**src/rtl/adpll_pkg.sv**
```systemverilog
// Shared ADPLL loop-filter types and helpers: sequencer state encoding and
// thermometer-code generation for the delay-group control word.
package adpll_pkg;

  typedef enum logic [1:0] {
    IDLE,
    SETTLE,
    TRACK
  } state_t;

  localparam int unsigned NUM_CONT_DEF = 2;
  localparam int unsigned LVL_W        = $clog2(NUM_CONT_DEF + 1);
  localparam int unsigned THERM_MAX    = 32;

  // Bit i is set when i < lvl; callers narrow the result to their group count.
  function automatic logic [THERM_MAX-1:0] therm(input int unsigned lvl,
                                                 input int unsigned num_cont);
    logic [THERM_MAX-1:0] t;
    t = '0;
    for (int unsigned i = 0; i < THERM_MAX; i++) begin
      if ((i < num_cont) && (i < lvl)) t[i] = 1'b1;
    end
    return t;
  endfunction

endpackage

```
**src/rtl/dco_settle_timer.sv**
```systemverilog
// Post-step settle timer: load clears the count, count advances it, and done
// flags the last of SETTLE_CYCLES counted cycles.
module dco_settle_timer
  import adpll_pkg::*;
#(
  parameter int unsigned SETTLE_CYCLES = 16
) (
  input  logic clk,
  input  logic rst_n,
  input  logic load,
  input  logic count,
  output logic done
);

  localparam int unsigned CW = (SETTLE_CYCLES > 1) ? $clog2(SETTLE_CYCLES) : 1;

  logic [CW-1:0] cnt;

  always_ff @(posedge clk or negedge rst_n) begin
    if (!rst_n) begin
      cnt <= '0;
    end else if (load) begin
      cnt <= '0;
    end else if (count && !done) begin
      cnt <= cnt + CW'(1);
    end
  end

  assign done = (cnt == CW'(SETTLE_CYCLES - 1));

endmodule

```
**src/rtl/dco_tune_sequencer.sv**
```systemverilog
// ADPLL DCO loop-filter sequencer: integrates bang-bang PD decisions and steps a
// thermometer-coded delay control word one level at a time with settle waits.
module dco_tune_sequencer
  import adpll_pkg::*;
#(
  parameter int unsigned NUM_CONT      = 2,
  parameter int unsigned INIT_LEVEL    = 1,
  parameter int unsigned ACC_W         = 6,
  parameter int unsigned ACC_THRESH    = 8,
  parameter int unsigned SETTLE_CYCLES = 16,
  parameter int unsigned LOCK_COUNT    = 32
) (
  input  logic                            clk,
  input  logic                            rst_n,
  input  logic                            enable,
  input  logic                            pd_up,
  input  logic                            pd_dn,
  output logic [NUM_CONT-1:0]             lf_out,
  output logic [$clog2(NUM_CONT+1)-1:0]   level,
  output logic                            locked,
  output logic                            sat_hi,
  output logic                            sat_lo
);

  localparam int unsigned LW  = $clog2(NUM_CONT + 1);
  localparam int unsigned LCW = $clog2(LOCK_COUNT + 1);
  localparam logic signed [ACC_W-1:0] THR_P = ACC_W'(ACC_THRESH);
  localparam logic signed [ACC_W-1:0] THR_N = -THR_P;

  state_t                   state, state_d;
  logic signed [ACC_W-1:0]  acc, acc_d, nxt, delta;
  logic [LCW-1:0]           lock_cnt, lock_cnt_d;
  logic                     locked_d;
  logic [LW-1:0]            level_d;
  logic [NUM_CONT-1:0]      lf_d;
  logic                     up_req, dn_req, step_up, step_dn;
  logic                     tmr_load, tmr_count, tmr_done;

  dco_settle_timer #(
    .SETTLE_CYCLES(SETTLE_CYCLES)
  ) u_settle (
    .clk  (clk),
    .rst_n(rst_n),
    .load (tmr_load),
    .count(tmr_count),
    .done (tmr_done)
  );

  // |acc| stays below ACC_THRESH, so acc+delta always fits in ACC_W bits.
  always_comb begin
    delta = '0;
    if (pd_up && !pd_dn)      delta = ACC_W'(1);
    else if (pd_dn && !pd_up) delta = '1;
    nxt     = acc + delta;
    up_req  = (nxt >= THR_P);
    dn_req  = (nxt <= THR_N);
    step_up = up_req && (level < LW'(NUM_CONT));
    step_dn = dn_req && (level != '0);
  end

  always_ff @(posedge clk or negedge rst_n) begin
    if (!rst_n) begin
      state <= IDLE;
    end else begin
      state <= state_d;
    end
  end

  always_comb begin
    state_d = state;
    if (!enable) begin
      state_d = IDLE;
    end else begin
      unique case (state)
        IDLE:    state_d = SETTLE;
        SETTLE:  if (tmr_done) state_d = TRACK;
        TRACK:   if (step_up || step_dn) state_d = SETTLE;
        default: state_d = IDLE;
      endcase
    end
  end

  always_comb begin
    acc_d      = acc;
    lock_cnt_d = lock_cnt;
    locked_d   = locked;
    level_d    = level;
    tmr_load   = 1'b0;
    tmr_count  = 1'b0;
    if (!enable) begin
      acc_d      = '0;
      lock_cnt_d = '0;
      locked_d   = 1'b0;
    end else begin
      unique case (state)
        IDLE: begin
          acc_d      = '0;
          lock_cnt_d = '0;
          locked_d   = 1'b0;
          level_d    = LW'(INIT_LEVEL);
          tmr_load   = 1'b1;
        end
        SETTLE: begin
          tmr_count = 1'b1;
          if (tmr_done) acc_d = '0;
        end
        TRACK: begin
          if (up_req || dn_req) begin
            // Rail requests clear the integrator like a step but skip the settle.
            acc_d      = '0;
            lock_cnt_d = '0;
            locked_d   = 1'b0;
            if (step_up)      level_d = level + LW'(1);
            else if (step_dn) level_d = level - LW'(1);
            tmr_load = step_up || step_dn;
          end else begin
            acc_d      = nxt;
            lock_cnt_d = (lock_cnt == LCW'(LOCK_COUNT)) ? lock_cnt : lock_cnt + LCW'(1);
            locked_d   = (lock_cnt_d == LCW'(LOCK_COUNT));
          end
        end
        default: ;
      endcase
    end
    lf_d = NUM_CONT'(therm(32'(level_d), NUM_CONT));
  end

  always_ff @(posedge clk or negedge rst_n) begin
    if (!rst_n) begin
      acc      <= '0;
      lock_cnt <= '0;
      locked   <= 1'b0;
      level    <= LW'(INIT_LEVEL);
      lf_out   <= NUM_CONT'(therm(INIT_LEVEL, NUM_CONT));
    end else begin
      acc      <= acc_d;
      lock_cnt <= lock_cnt_d;
      locked   <= locked_d;
      level    <= level_d;
      lf_out   <= lf_d;
    end
  end

  assign sat_hi = (level == LW'(NUM_CONT));
  assign sat_lo = (level == '0);

endmodule

```
**config.mk**
```make
export PLATFORM = asap7
export DESIGN_NAME = dco_tune_sequencer
export DESIGN_NICKNAME = d
export VERILOG_FILES = /design/src/rtl/adpll_pkg.sv /design/src/rtl/dco_settle_timer.sv /design/src/rtl/dco_tune_sequencer.sv
export SDC_FILE = /design/constraint.sdc
export NUM_CORES = 1
export LEC_CHECK = 0
export BUFFER_PORTS_ARGS = -buffer_cell BUFx2_ASAP7_75t_R
export CORE_ASPECT_RATIO = 1.1
export CORE_MARGIN = 1
export CORE_UTILIZATION = 45
export CORNER = BC
export CTS_CLUSTER_DIAMETER = 8
export DETAILED_ROUTE_END_ITERATION = 6
export PLACE_DENSITY = 0.75
export SLEW_MARGIN = 30
export SYNTH_ARGS = -nofsm -noshare
export SYNTH_HDL_FRONTEND = slang
export SYNTH_SLANG_ARGS = --single-unit
```
**constraint.sdc**
```tcl
# times in ps, capacitances in fF
create_clock -name clk -period 620 [get_ports clk]
set_input_delay 31 -clock clk [delete_from_list [all_inputs] [get_ports clk]]
set_output_delay 31 -clock clk [all_outputs]
set_load 0.5 [all_outputs]
```
==> impl_metrics.prom, run 1 <==
# TYPE chip_impl_metric gauge
chip_impl_info{name="status",value="finished clean"} 1
chip_impl_metric{name="cts-htree-levels",unit=""} 1
chip_impl_metric{name="m2Wirelength",unit="µm"} 125
chip_impl_info{name="synth_top_flop_cell",value="DFFASRHQNx1_ASAP7_75t_R"} 1
chip_impl_metric{name="clkLatencyLatePin",unit="ps"} 33
chip_impl_metric{name="worst-endpoint-arrival",unit="ps"} 348
chip_impl_metric{name="achievable-frequency",unit="MHz"} 3080
chip_impl_metric{name="drt_wl_total",unit="µm"} 329
chip_impl_metric{name="ios",unit=""} 12
chip_impl_metric{name="fp.dieH",unit="µm"} 9.06
chip_impl_metric{name="antenna_left",unit=""} 0
chip_impl_metric{name="grt_overflow_total",unit=""} 0
chip_impl_metric{name="pwr_density_cell",unit="nW/µm²"} 3190
chip_impl_metric{name="routed-via-count",unit=""} 1395
chip_impl_info{name="synth_top_cells_by_area",value="DFFASRHQNx1_ASAP7_75t_R 37%, INVx1_ASAP7_75t_R 5.6%, AO21x1_ASAP7_75t_R 4.7%, XNOR2x2_ASAP7_75t_R 4.7%, OA21x2_ASAP7_75t_R 4.5%"} 1
chip_impl_metric{name="final_min_period_over_clock_period",unit="%"} 52.4
chip_impl_metric{name="multi_input_area",unit="µm²"} 10.9
chip_impl_metric{name="drt_iter0_drcs",unit=""} 18
chip_impl_info{name="highest_layer",value="M5"} 1
chip_impl_metric{name="post_drt_wl_per_cell",unit="µm"} 1.45
chip_impl_metric{name="number_of_cells_on_the_worst_reg_to_reg_path",unit=""} 9
chip_impl_metric{name="globalRouteTotalUtil",unit="%"} 5.70
chip_impl_info{name="clockRootBuffer",value="BUFx2_ASAP7_75t_R"} 1
chip_impl_metric{name="slew_viol_final",unit=""} 0
chip_impl_metric{name="hpwlAfterDp",unit="µm"} 261
chip_impl_metric{name="m4_wirelength",unit="µm"} 30
chip_impl_metric{name="final.setup_skew",unit="ps"} 3.13
chip_impl_metric{name="drt_first_pass_iters",unit=""} 3
chip_impl_metric{name="setup_tns",unit="ps"} 0
chip_impl_metric{name="synth_top_area_share",unit="%"} 37.2
chip_impl_metric{name="cts-buffers-inserted",unit=""} 3
chip_impl_metric{name="cts_hold_repair.buffers",unit=""} 0
chip_impl_metric{name="antenna-diode-count",unit=""} 0
chip_impl_metric{name="die_w",unit="µm"} 8.41
chip_impl_metric{name="power.total",unit="W"} 0.0000734
chip_impl_metric{name="avgSynthCellArea",unit="µm²"} 0.135
chip_impl_metric{name="crit_fanout",unit=""} 15
chip_impl_metric{name="number_of_warning_messages_in_the_yosys_log",unit=""} 1
chip_impl_info{name="tritoncts",value="built"} 1
chip_impl_metric{name="clkTransAtPathRegs",unit="ps"} 24
chip_impl_metric{name="vdd_drop_max",unit="V"} 0.000739
chip_impl_metric{name="vias_per_cell",unit=""} 6.15
chip_impl_info{name="timing.setup.critical_path_class",value="register to register"} 1
chip_impl_metric{name="synth_seq_cells",unit=""} 20
chip_impl_info{name="setup.worst_path.end_class",value="register"} 1
chip_impl_metric{name="crit_required",unit="ps"} 643
chip_impl_metric{name="min_period",unit="ps"} 325
chip_impl_metric{name="layout.nets",unit=""} 186
chip_impl_metric{name="timing.final.hold_violations",unit=""} 0
chip_impl_metric{name="area.growth.synth_to_final",unit="%"} 12.9
chip_impl_metric{name="relSlewSlack",unit="%"} 75.0
chip_impl_info{name="synth.largest_area_cell",value="DFFASRHQNx1_ASAP7_75t_R"} 1
chip_impl_metric{name="postSynthCellCount",unit=""} 151
chip_impl_metric{name="first_global_vias",unit=""} 1294
chip_impl_metric{name="grt_first_pass_wirelength",unit="µm"} 558
chip_impl_metric{name="synth_seq_area_share",unit="%"} 37.2
chip_impl_metric{name="cts.path.max_buffers",unit=""} 2
chip_impl_metric{name="slew_at_the_pin_closest_to_its_max_slew_limit",unit="ps"} 80.1
chip_impl_metric{name="post_synth_instance_area",unit="µm²"} 20.4
chip_impl_metric{name="seqCellArea",unit="µm²"} 7.58
chip_impl_metric{name="core.rowCount",unit=""} 25
chip_impl_metric{name="clock_sinks",unit=""} 20
chip_impl_info{name="startpoint_types",value="register"} 1
chip_impl_metric{name="m3_layer_wire_length_in_the_routed_design",unit="µm"} 167
chip_impl_info{name="rsz0062_at_grt",value="false"} 1
chip_impl_metric{name="remaining_drc_errors",unit=""} 0
chip_impl_info{name="hold_class",value="input port to async pin"} 1
chip_impl_metric{name="core-area",unit="µm²"} 43.0
chip_impl_metric{name="cts.repair.resized",unit=""} 0
chip_impl_metric{name="place_congestion",unit=""} 0.521
chip_impl_metric{name="initial_utilization",unit="%"} 47.4
chip_impl_metric{name="cts_setup_buffers",unit=""} 0
chip_impl_metric{name="maxCapViolCount",unit=""} 0
chip_impl_metric{name="post_route_cells_drive_above_1_share",unit="%"} 29.9
chip_impl_metric{name="number_of_endpoints_failing_setup_at_the_final_stage",unit=""} 0
chip_impl_metric{name="synth_cell_types",unit=""} 34
chip_impl_metric{name="die_footprint",unit="µm²"} 76.2
chip_impl_metric{name="largest_net_degree_at_the_start_of_global_routing",unit=""} 21
chip_impl_metric{name="io_buffer_count",unit=""} 11
chip_impl_metric{name="layout.filler_cells",unit=""} 223
chip_impl_metric{name="async_flop_share",unit="%"} 100
chip_impl_metric{name="p_leak",unit="nW"} 11.7
logic make-up after synthesis:
group	share of synthesized area, %
other	0.215
DFF	37.2
buffers and inverters	8.95
AOI/OAI and AO/OA	24.9
and+or+nand+nor	20.3
xor gates and xnor gates	6.37
adders and majority gates	2.00
per-stage QoR:
step / util, % / std cells / setup slack, ps / cell area [µm²] / hold slack (ps)
6_report: 53.5 / 227 / 295 / 23.0 / 1.81
5_1_grt: 53.5 / 227 / 286 / 23.0 / 2.31
4_1_cts: 53.5 / 227 / 298 / 23.0 / 3.27
3_5_place_dp: 52.9 / 224 / 280 / 22.8 / 39.0
3_3_place_gp: 52.9 / 224 / 287 / 22.8 / 39.0
2_1_floorplan: - / 170 / 301 / 21.2 / 5.21
final cells by class:
| type | instances | area share (%) |
|---|---|---|
| flip-flops and latches | 20 | 33.0 |
| multi-input cells | 97 | 47.5 |
| tie cells | 20 | 3.80 |
| well taps | 50 | 6.34 |
| inverters | 26 | 4.95 |
| clock buffers | 3 | 0.951 |
| repair buffers | 11 | 3.49 |
routing by layer:
metal	vias to the layer above	global-route usage, %
M5	0	1.29
M7	-	0
M6	0	0
M3	79	11.9
M1	542	-
M2	766	12.5
M4	8	1.84
critical path, cell delays in order, from the launching register on:
cell,delay (ps)
DFFASRHQNx1_ASAP7_75t_R,59
OR2x2_ASAP7_75t_R,25
OA21x2_ASAP7_75t_R,17
AOI21x1_ASAP7_75t_R,9
FAx1_ASAP7_75t_R,66
INVx1_ASAP7_75t_R,21
AND4x2_ASAP7_75t_R,33
OA21x2_ASAP7_75t_R,32
AND5x1_ASAP7_75t_R,32
AO221x2_ASAP7_75t_R,17
path summary, 6_finish.rpt:
| check | start | to | slack [ps] |
|---|---|---|---|
| setup / recovery | acc[0] | lock_cnt[3] | 295 |
| hold / removal | rst_n | lock_cnt[3] | 2 |
| setup reg to reg | acc[0] | lock_cnt[3] | 295 |
| hold reg to reg | u_settle.cnt[3] | u_settle.cnt[3] | 39 |
| max in group asynchronous | rst_n | level[0] | 581 |
| min in group clk | enable | lock_cnt[0] | 16 |
power by group:
| part | leakage (nW) | internal (W) | switching [W] | total (W) |
|---|---|---|---|---|
| combinational | 9.48 | 0.00000791 | 0.0000107 | 0.0000186 |
| clock | 0.130 | 0.00000664 | 0.0000136 | 0.0000203 |
| sequential | 2.08 | 0.0000321 | 0.00000247 | 0.0000346 |
| total | 11.7 | 0.0000466 | 0.0000268 | 0.0000734 |
synthesized netlist by cell type (2+ instances only):
library cell and instances:
AND5x1_ASAP7_75t_R 2, OA31x2_ASAP7_75t_R 3, OA211x2_ASAP7_75t_R 2, AND3x1_ASAP7_75t_R 7
BUFx2_ASAP7_75t_R 4, NAND2x1_ASAP7_75t_R 3, AO21x2_ASAP7_75t_R 3, XNOR2x2_ASAP7_75t_R 6
INVx1_ASAP7_75t_R 26, AND4x2_ASAP7_75t_R 2, AND2x2_ASAP7_75t_R 6, BUFx6f_ASAP7_75t_R 2
AO21x1_ASAP7_75t_R 11, NOR2x1_ASAP7_75t_R 10, OR2x2_ASAP7_75t_R 5, AOI21x1_ASAP7_75t_R 3
OR3x1_ASAP7_75t_R 5, OR4x1_ASAP7_75t_R 2, AO32x1_ASAP7_75t_R 5, FAx1_ASAP7_75t_R 2
AO221x2_ASAP7_75t_R 2, OA21x2_ASAP7_75t_R 9, DFFASRHQNx1_ASAP7_75t_R 20
flip-flops by register name (all words and copies together) (netlist names):
name	cells
level	2
acc	4
lf_out	1
state	2
locked	1
lock_cnt	6
u_settle.cnt	4
cells in the final DEF (no fill, tap or decap), types with 6 or more instances in the layout:
cell type and count:
AND2x2_ASAP7_75t_R 6, AND3x1_ASAP7_75t_R 7, AO21x1_ASAP7_75t_R 11, BUFx2_ASAP7_75t_R 14, DFFASRHQNx1_ASAP7_75t_R 20, INVx1_ASAP7_75t_R 26, NOR2x1_ASAP7_75t_R 10, OA21x2_ASAP7_75t_R 9
TIEHIx1_ASAP7_75t_R 20, XNOR2x2_ASAP7_75t_R 6
Power figures use the tool's default switching activity.
==> run 2: changes to the inputs <==
- ABC_AREA: default -> 1
- clock period: 620 -> 340 ps (I/O delays scaled with it)
==> run 2 against run 1 <==
  * Critical endpoint is now u_settle.cnt[3]
  * Critical path depth is the same
  * Critical path type unchanged
  * First-iteration DRC count grew 89%
  * Wire length decreased by 4.9%
  * Total power grew to 3.2 times the previous value
  * Hold slack gained 8.9 ps
  * Core utilization up 0.76 points
  * Via count shrank 6.2%
  * Design area grew 0.57%
  * Register-to-register slack got worse by 220 ps
==> impl_metrics.prom, run 2 <==
# TYPE chip_impl_metric gauge
chip_impl_info{name="setup.worst_path.end_class",value="register"} 1
chip_impl_info{name="largestRegisters",value="lock_cnt: 6 flops, acc: 4 flops, u_settle.cnt: 4 flops"} 1
chip_impl_metric{name="cts.path.max_buffers",unit=""} 2
chip_impl_metric{name="postSynthCellCount",unit=""} 148
chip_impl_metric{name="final_min_period_over_clock_period",unit="%"} 77.3
chip_impl_info{name="netlist_top_cells_count",value="28 x INVx1_ASAP7_75t_R, 20 x DFFASRHQNx1_ASAP7_75t_R, 13 x AND2x2_ASAP7_75t_R"} 1
chip_impl_metric{name="first_global_vias",unit=""} 1287
chip_impl_metric{name="crit_fanout",unit=""} 6
chip_impl_info{name="synth_top_cells_by_area",value="DFFASRHQNx1_ASAP7_75t_R 38%, INVx1_ASAP7_75t_R 6.1%, AO32x1_ASAP7_75t_R 5.8%, AND2x2_ASAP7_75t_R 5.7%, AOI21x1_ASAP7_75t_R 5.2%"} 1
chip_impl_metric{name="fp.dieH",unit="µm"} 9.01
chip_impl_metric{name="p_leak",unit="nW"} 11.5
chip_impl_metric{name="vias_per_cell",unit=""} 5.72
chip_impl_metric{name="drt_iter0_drcs",unit=""} 34
chip_impl_info{name="hold_class",value="input port to async pin"} 1
chip_impl_metric{name="async_flop_share",unit="%"} 100
chip_impl_metric{name="largest_net_degree_at_the_start_of_global_routing",unit=""} 21
chip_impl_metric{name="finalWorstSetupSlack",unit="ps"} 77.2
chip_impl_metric{name="cts-buffers-inserted",unit=""} 3
chip_impl_metric{name="crit_required",unit="ps"} 362
chip_impl_info{name="tritoncts",value="built"} 1
chip_impl_metric{name="grt_first_pass_wirelength",unit="µm"} 531
chip_impl_metric{name="die_footprint",unit="µm²"} 75.4
chip_impl_metric{name="core-area",unit="µm²"} 42.6
chip_impl_metric{name="hpwlAfterDp",unit="µm"} 259
chip_impl_metric{name="drt_wl_total",unit="µm"} 313
chip_impl_info{name="status",value="finished clean"} 1
chip_impl_info{name="worst_setup_path_startpoint",value="acc[2]"} 1
chip_impl_metric{name="initial_utilization",unit="%"} 47.1
chip_impl_info{name="r2r-end",value="u_settle.cnt[3]"} 1
chip_impl_metric{name="power.total",unit="W"} 0.000233
chip_impl_metric{name="post_route_cells_drive_above_1_share",unit="%"} 25.7
chip_impl_info{name="synth_top_flop_cell",value="DFFASRHQNx1_ASAP7_75t_R"} 1
chip_impl_metric{name="post_drt_wl_per_cell",unit="µm"} 1.37
chip_impl_metric{name="synth_seq_area_share",unit="%"} 37.7
chip_impl_metric{name="slew_at_the_pin_closest_to_its_max_slew_limit",unit="ps"} 65.6
chip_impl_metric{name="routed-via-count",unit=""} 1309
chip_impl_metric{name="timing.final.hold_violations",unit=""} 0
chip_impl_metric{name="largest_register_ffs",unit=""} 6
chip_impl_info{name="rsz0062_at_grt",value="false"} 1
chip_impl_info{name="timing.setup.critical_path_class",value="register to register"} 1
chip_impl_metric{name="ios",unit=""} 12
chip_impl_metric{name="pwr_density_cell",unit="nW/µm²"} 10100
chip_impl_metric{name="drt_first_pass_iters",unit=""} 2
chip_impl_info{name="r2r_start",value="acc[2]"} 1
chip_impl_metric{name="min_period",unit="ps"} 263
chip_impl_metric{name="synth_cell_types",unit=""} 29
chip_impl_info{name="clockRootBuffer",value="BUFx2_ASAP7_75t_R"} 1
chip_impl_info{name="most_frequent_standard_cell_in_the_layout_excluding_fill_and_tap_cells",value="INVx1_ASAP7_75t_R"} 1
chip_impl_metric{name="clkLatencyLatePin",unit="ps"} 34
chip_impl_metric{name="number_of_warning_messages_in_the_yosys_log",unit=""} 1
chip_impl_metric{name="core.rowCount",unit=""} 25
chip_impl_info{name="startpoint_types",value="register"} 1
chip_impl_metric{name="number_of_endpoints_failing_setup_at_the_final_stage",unit=""} 0
chip_impl_info{name="synth_most_common_cell",value="INVx1_ASAP7_75t_R"} 1
chip_impl_metric{name="worst-endpoint-arrival",unit="ps"} 284
chip_impl_metric{name="placement.setup.worst_slack",unit="ps"} 77.5
chip_impl_metric{name="slew_viol_final",unit=""} 0
chip_impl_metric{name="placedCellCount",unit=""} 223
chip_impl_metric{name="final_cell_count_no_fill",unit=""} 229
chip_impl_info{name="layout.cells.most_common_list",value="28 x INVx1_ASAP7_75t_R, 20 x DFFASRHQNx1_ASAP7_75t_R, 20 x TIEHIx1_ASAP7_75t_R"} 1
chip_impl_metric{name="final.setup_skew",unit="ps"} 2.65
chip_impl_metric{name="setup_tns",unit="ps"} 0
chip_impl_metric{name="clock_sinks",unit=""} 20
chip_impl_metric{name="number_of_cells_on_the_worst_reg_to_reg_path",unit=""} 9
chip_impl_metric{name="remaining_drc_errors",unit=""} 0
chip_impl_metric{name="achievable-frequency",unit="MHz"} 3800
chip_impl_info{name="most_flops_register",value="lock_cnt"} 1
chip_impl_metric{name="globalRouteTotalUtil",unit="%"} 5.53
chip_impl_metric{name="antenna-diode-count",unit=""} 0
chip_impl_metric{name="layout.filler_cells",unit=""} 206
chip_impl_metric{name="relSlewSlack",unit="%"} 79.5
chip_impl_metric{name="layout.nets",unit=""} 187
chip_impl_metric{name="grt_overflow_total",unit=""} 0
chip_impl_metric{name="place_congestion",unit=""} 0.508
chip_impl_metric{name="post_synth_instance_area",unit="µm²"} 20.1
chip_impl_metric{name="cts-htree-levels",unit=""} 1
chip_impl_metric{name="maxCapViolCount",unit=""} 0
chip_impl_metric{name="clkTransAtPathRegs",unit="ps"} 24
chip_impl_metric{name="synth_seq_cells",unit=""} 20
chip_impl_metric{name="ff2ff_setup_slack",unit="ps"} 77
chip_impl_info{name="synth.largest_area_cell",value="DFFASRHQNx1_ASAP7_75t_R"} 1
chip_impl_metric{name="area.growth.synth_to_final",unit="%"} 15.1
chip_impl_metric{name="antenna_left",unit=""} 0
chip_impl_metric{name="avgSynthCellArea",unit="µm²"} 0.136
chip_impl_metric{name="die_w",unit="µm"} 8.37
chip_impl_metric{name="io_buffer_count",unit=""} 11
chip_impl_metric{name="synth_top_area_share",unit="%"} 37.7
chip_impl_metric{name="vdd_drop_max",unit="V"} 0.00214
==> run 2: cell types whose count changed after synthesis, sizes merged, moves of 5 or more <==
cell,previous run,this run
AND2,6,13
AO21,14,4
AO32,5,10
AOI21,3,9
NAND2,3,11
OA21,9,2
OAI21,0,7
OR3,5,0
==> run 2: worst max-delay path by stage <==
stage / end / slack, ps / cells after the start
4_1_cts: locked / 76 / 8
3_3_place_gp: locked / 80 / 11
2_1_floorplan: u_settle.cnt[0] / 102 / 10
6_report: u_settle.cnt[3] / 77 / 9
5_1_grt: locked / 62 / 8
3_5_place_dp: locked / 77 / 11
==> run 2: cell type report <==
| type | count | area (µm²) | share of cell area (%) |
|---|---|---|---|
| multi-input cells | 92 | 10.5 | 45.3 |
| repair buffers | 13 | 0.948 | 4.10 |
| inverters | 30 | 1.39 | 5.99 |
| clock buffers | 4 | 0.394 | 1.70 |
| well taps | 50 | 1.46 | 6.31 |
| tie cells | 20 | 0.875 | 3.78 |
| flip-flops and latches | 20 | 7.58 | 32.8 |
==> run 2: critical path: stages (launching register included) <==
cell and delay, ps:
DFFASRHQNx1_ASAP7_75t_R 64, OA21x2_ASAP7_75t_R 27, OAI21x1_ASAP7_75t_R 11, FAx1_ASAP7_75t_R 55, AOI21x1_ASAP7_75t_R 19, AOI21x1_ASAP7_75t_R 15, NAND2x2_ASAP7_75t_R 16, NAND3x2_ASAP7_75t_R 13
NAND2x2_ASAP7_75t_R 14, AND2x2_ASAP7_75t_R 16
==> run 2: stage by stage <==
stage               hold WS (ps)  area, µm²  util, %
floorplan                  -8.79       20.9        -
global placement            27.1       22.6     53.0
detailed placement          27.0       22.6     53.0
CTS                        0.152       23.1     54.1
global route                10.2       23.1     54.2
finish                      10.7       23.1     54.2
==> run 2: cell families (layout without fill, tap and decap cells) <==
kind of cell             after synthesis  in the layout  synth area share (%)
other                                  1             20                 0.218
buffers and inverters                 35             47                  9.87
XOR/XNOR                               9              9                  7.33
AO/OA/AOI/OAI                         33             33                  18.6
AND/OR/NAND/NOR                       48             48                  24.2
flip-flops                            20             20                  37.7
adder cells (fa/ha/maj)                2              2                  2.03
==> run 2: power by group <==
group	switching (W)	total, W	internal [W]
sequential	0.0000108	0.0000860	0.0000752
clock	0.0000262	0.0000514	0.0000252
combinational	0.0000558	0.0000951	0.0000393
==> run 2: timing repair <==
action | 4_1_cts | 5_1_grt
resized for setup | 0 | 0
hold buffers | 1 | 1
setup buffers | 0 | 0
hold endpoints to repair | 20 | 8
==> run 2: routing by layer <==
metal / up-vias / wire length, µm / global-route usage, %
M2: 709 / 113 / 11.8
M7: - / 0 / 0
M5: 0 / 11 / 2.24
M4: 13 / 27 / 1.63
M3: 75 / 160 / 11.3
M1: 512 / - / -
M6: 0 / 0 / 0
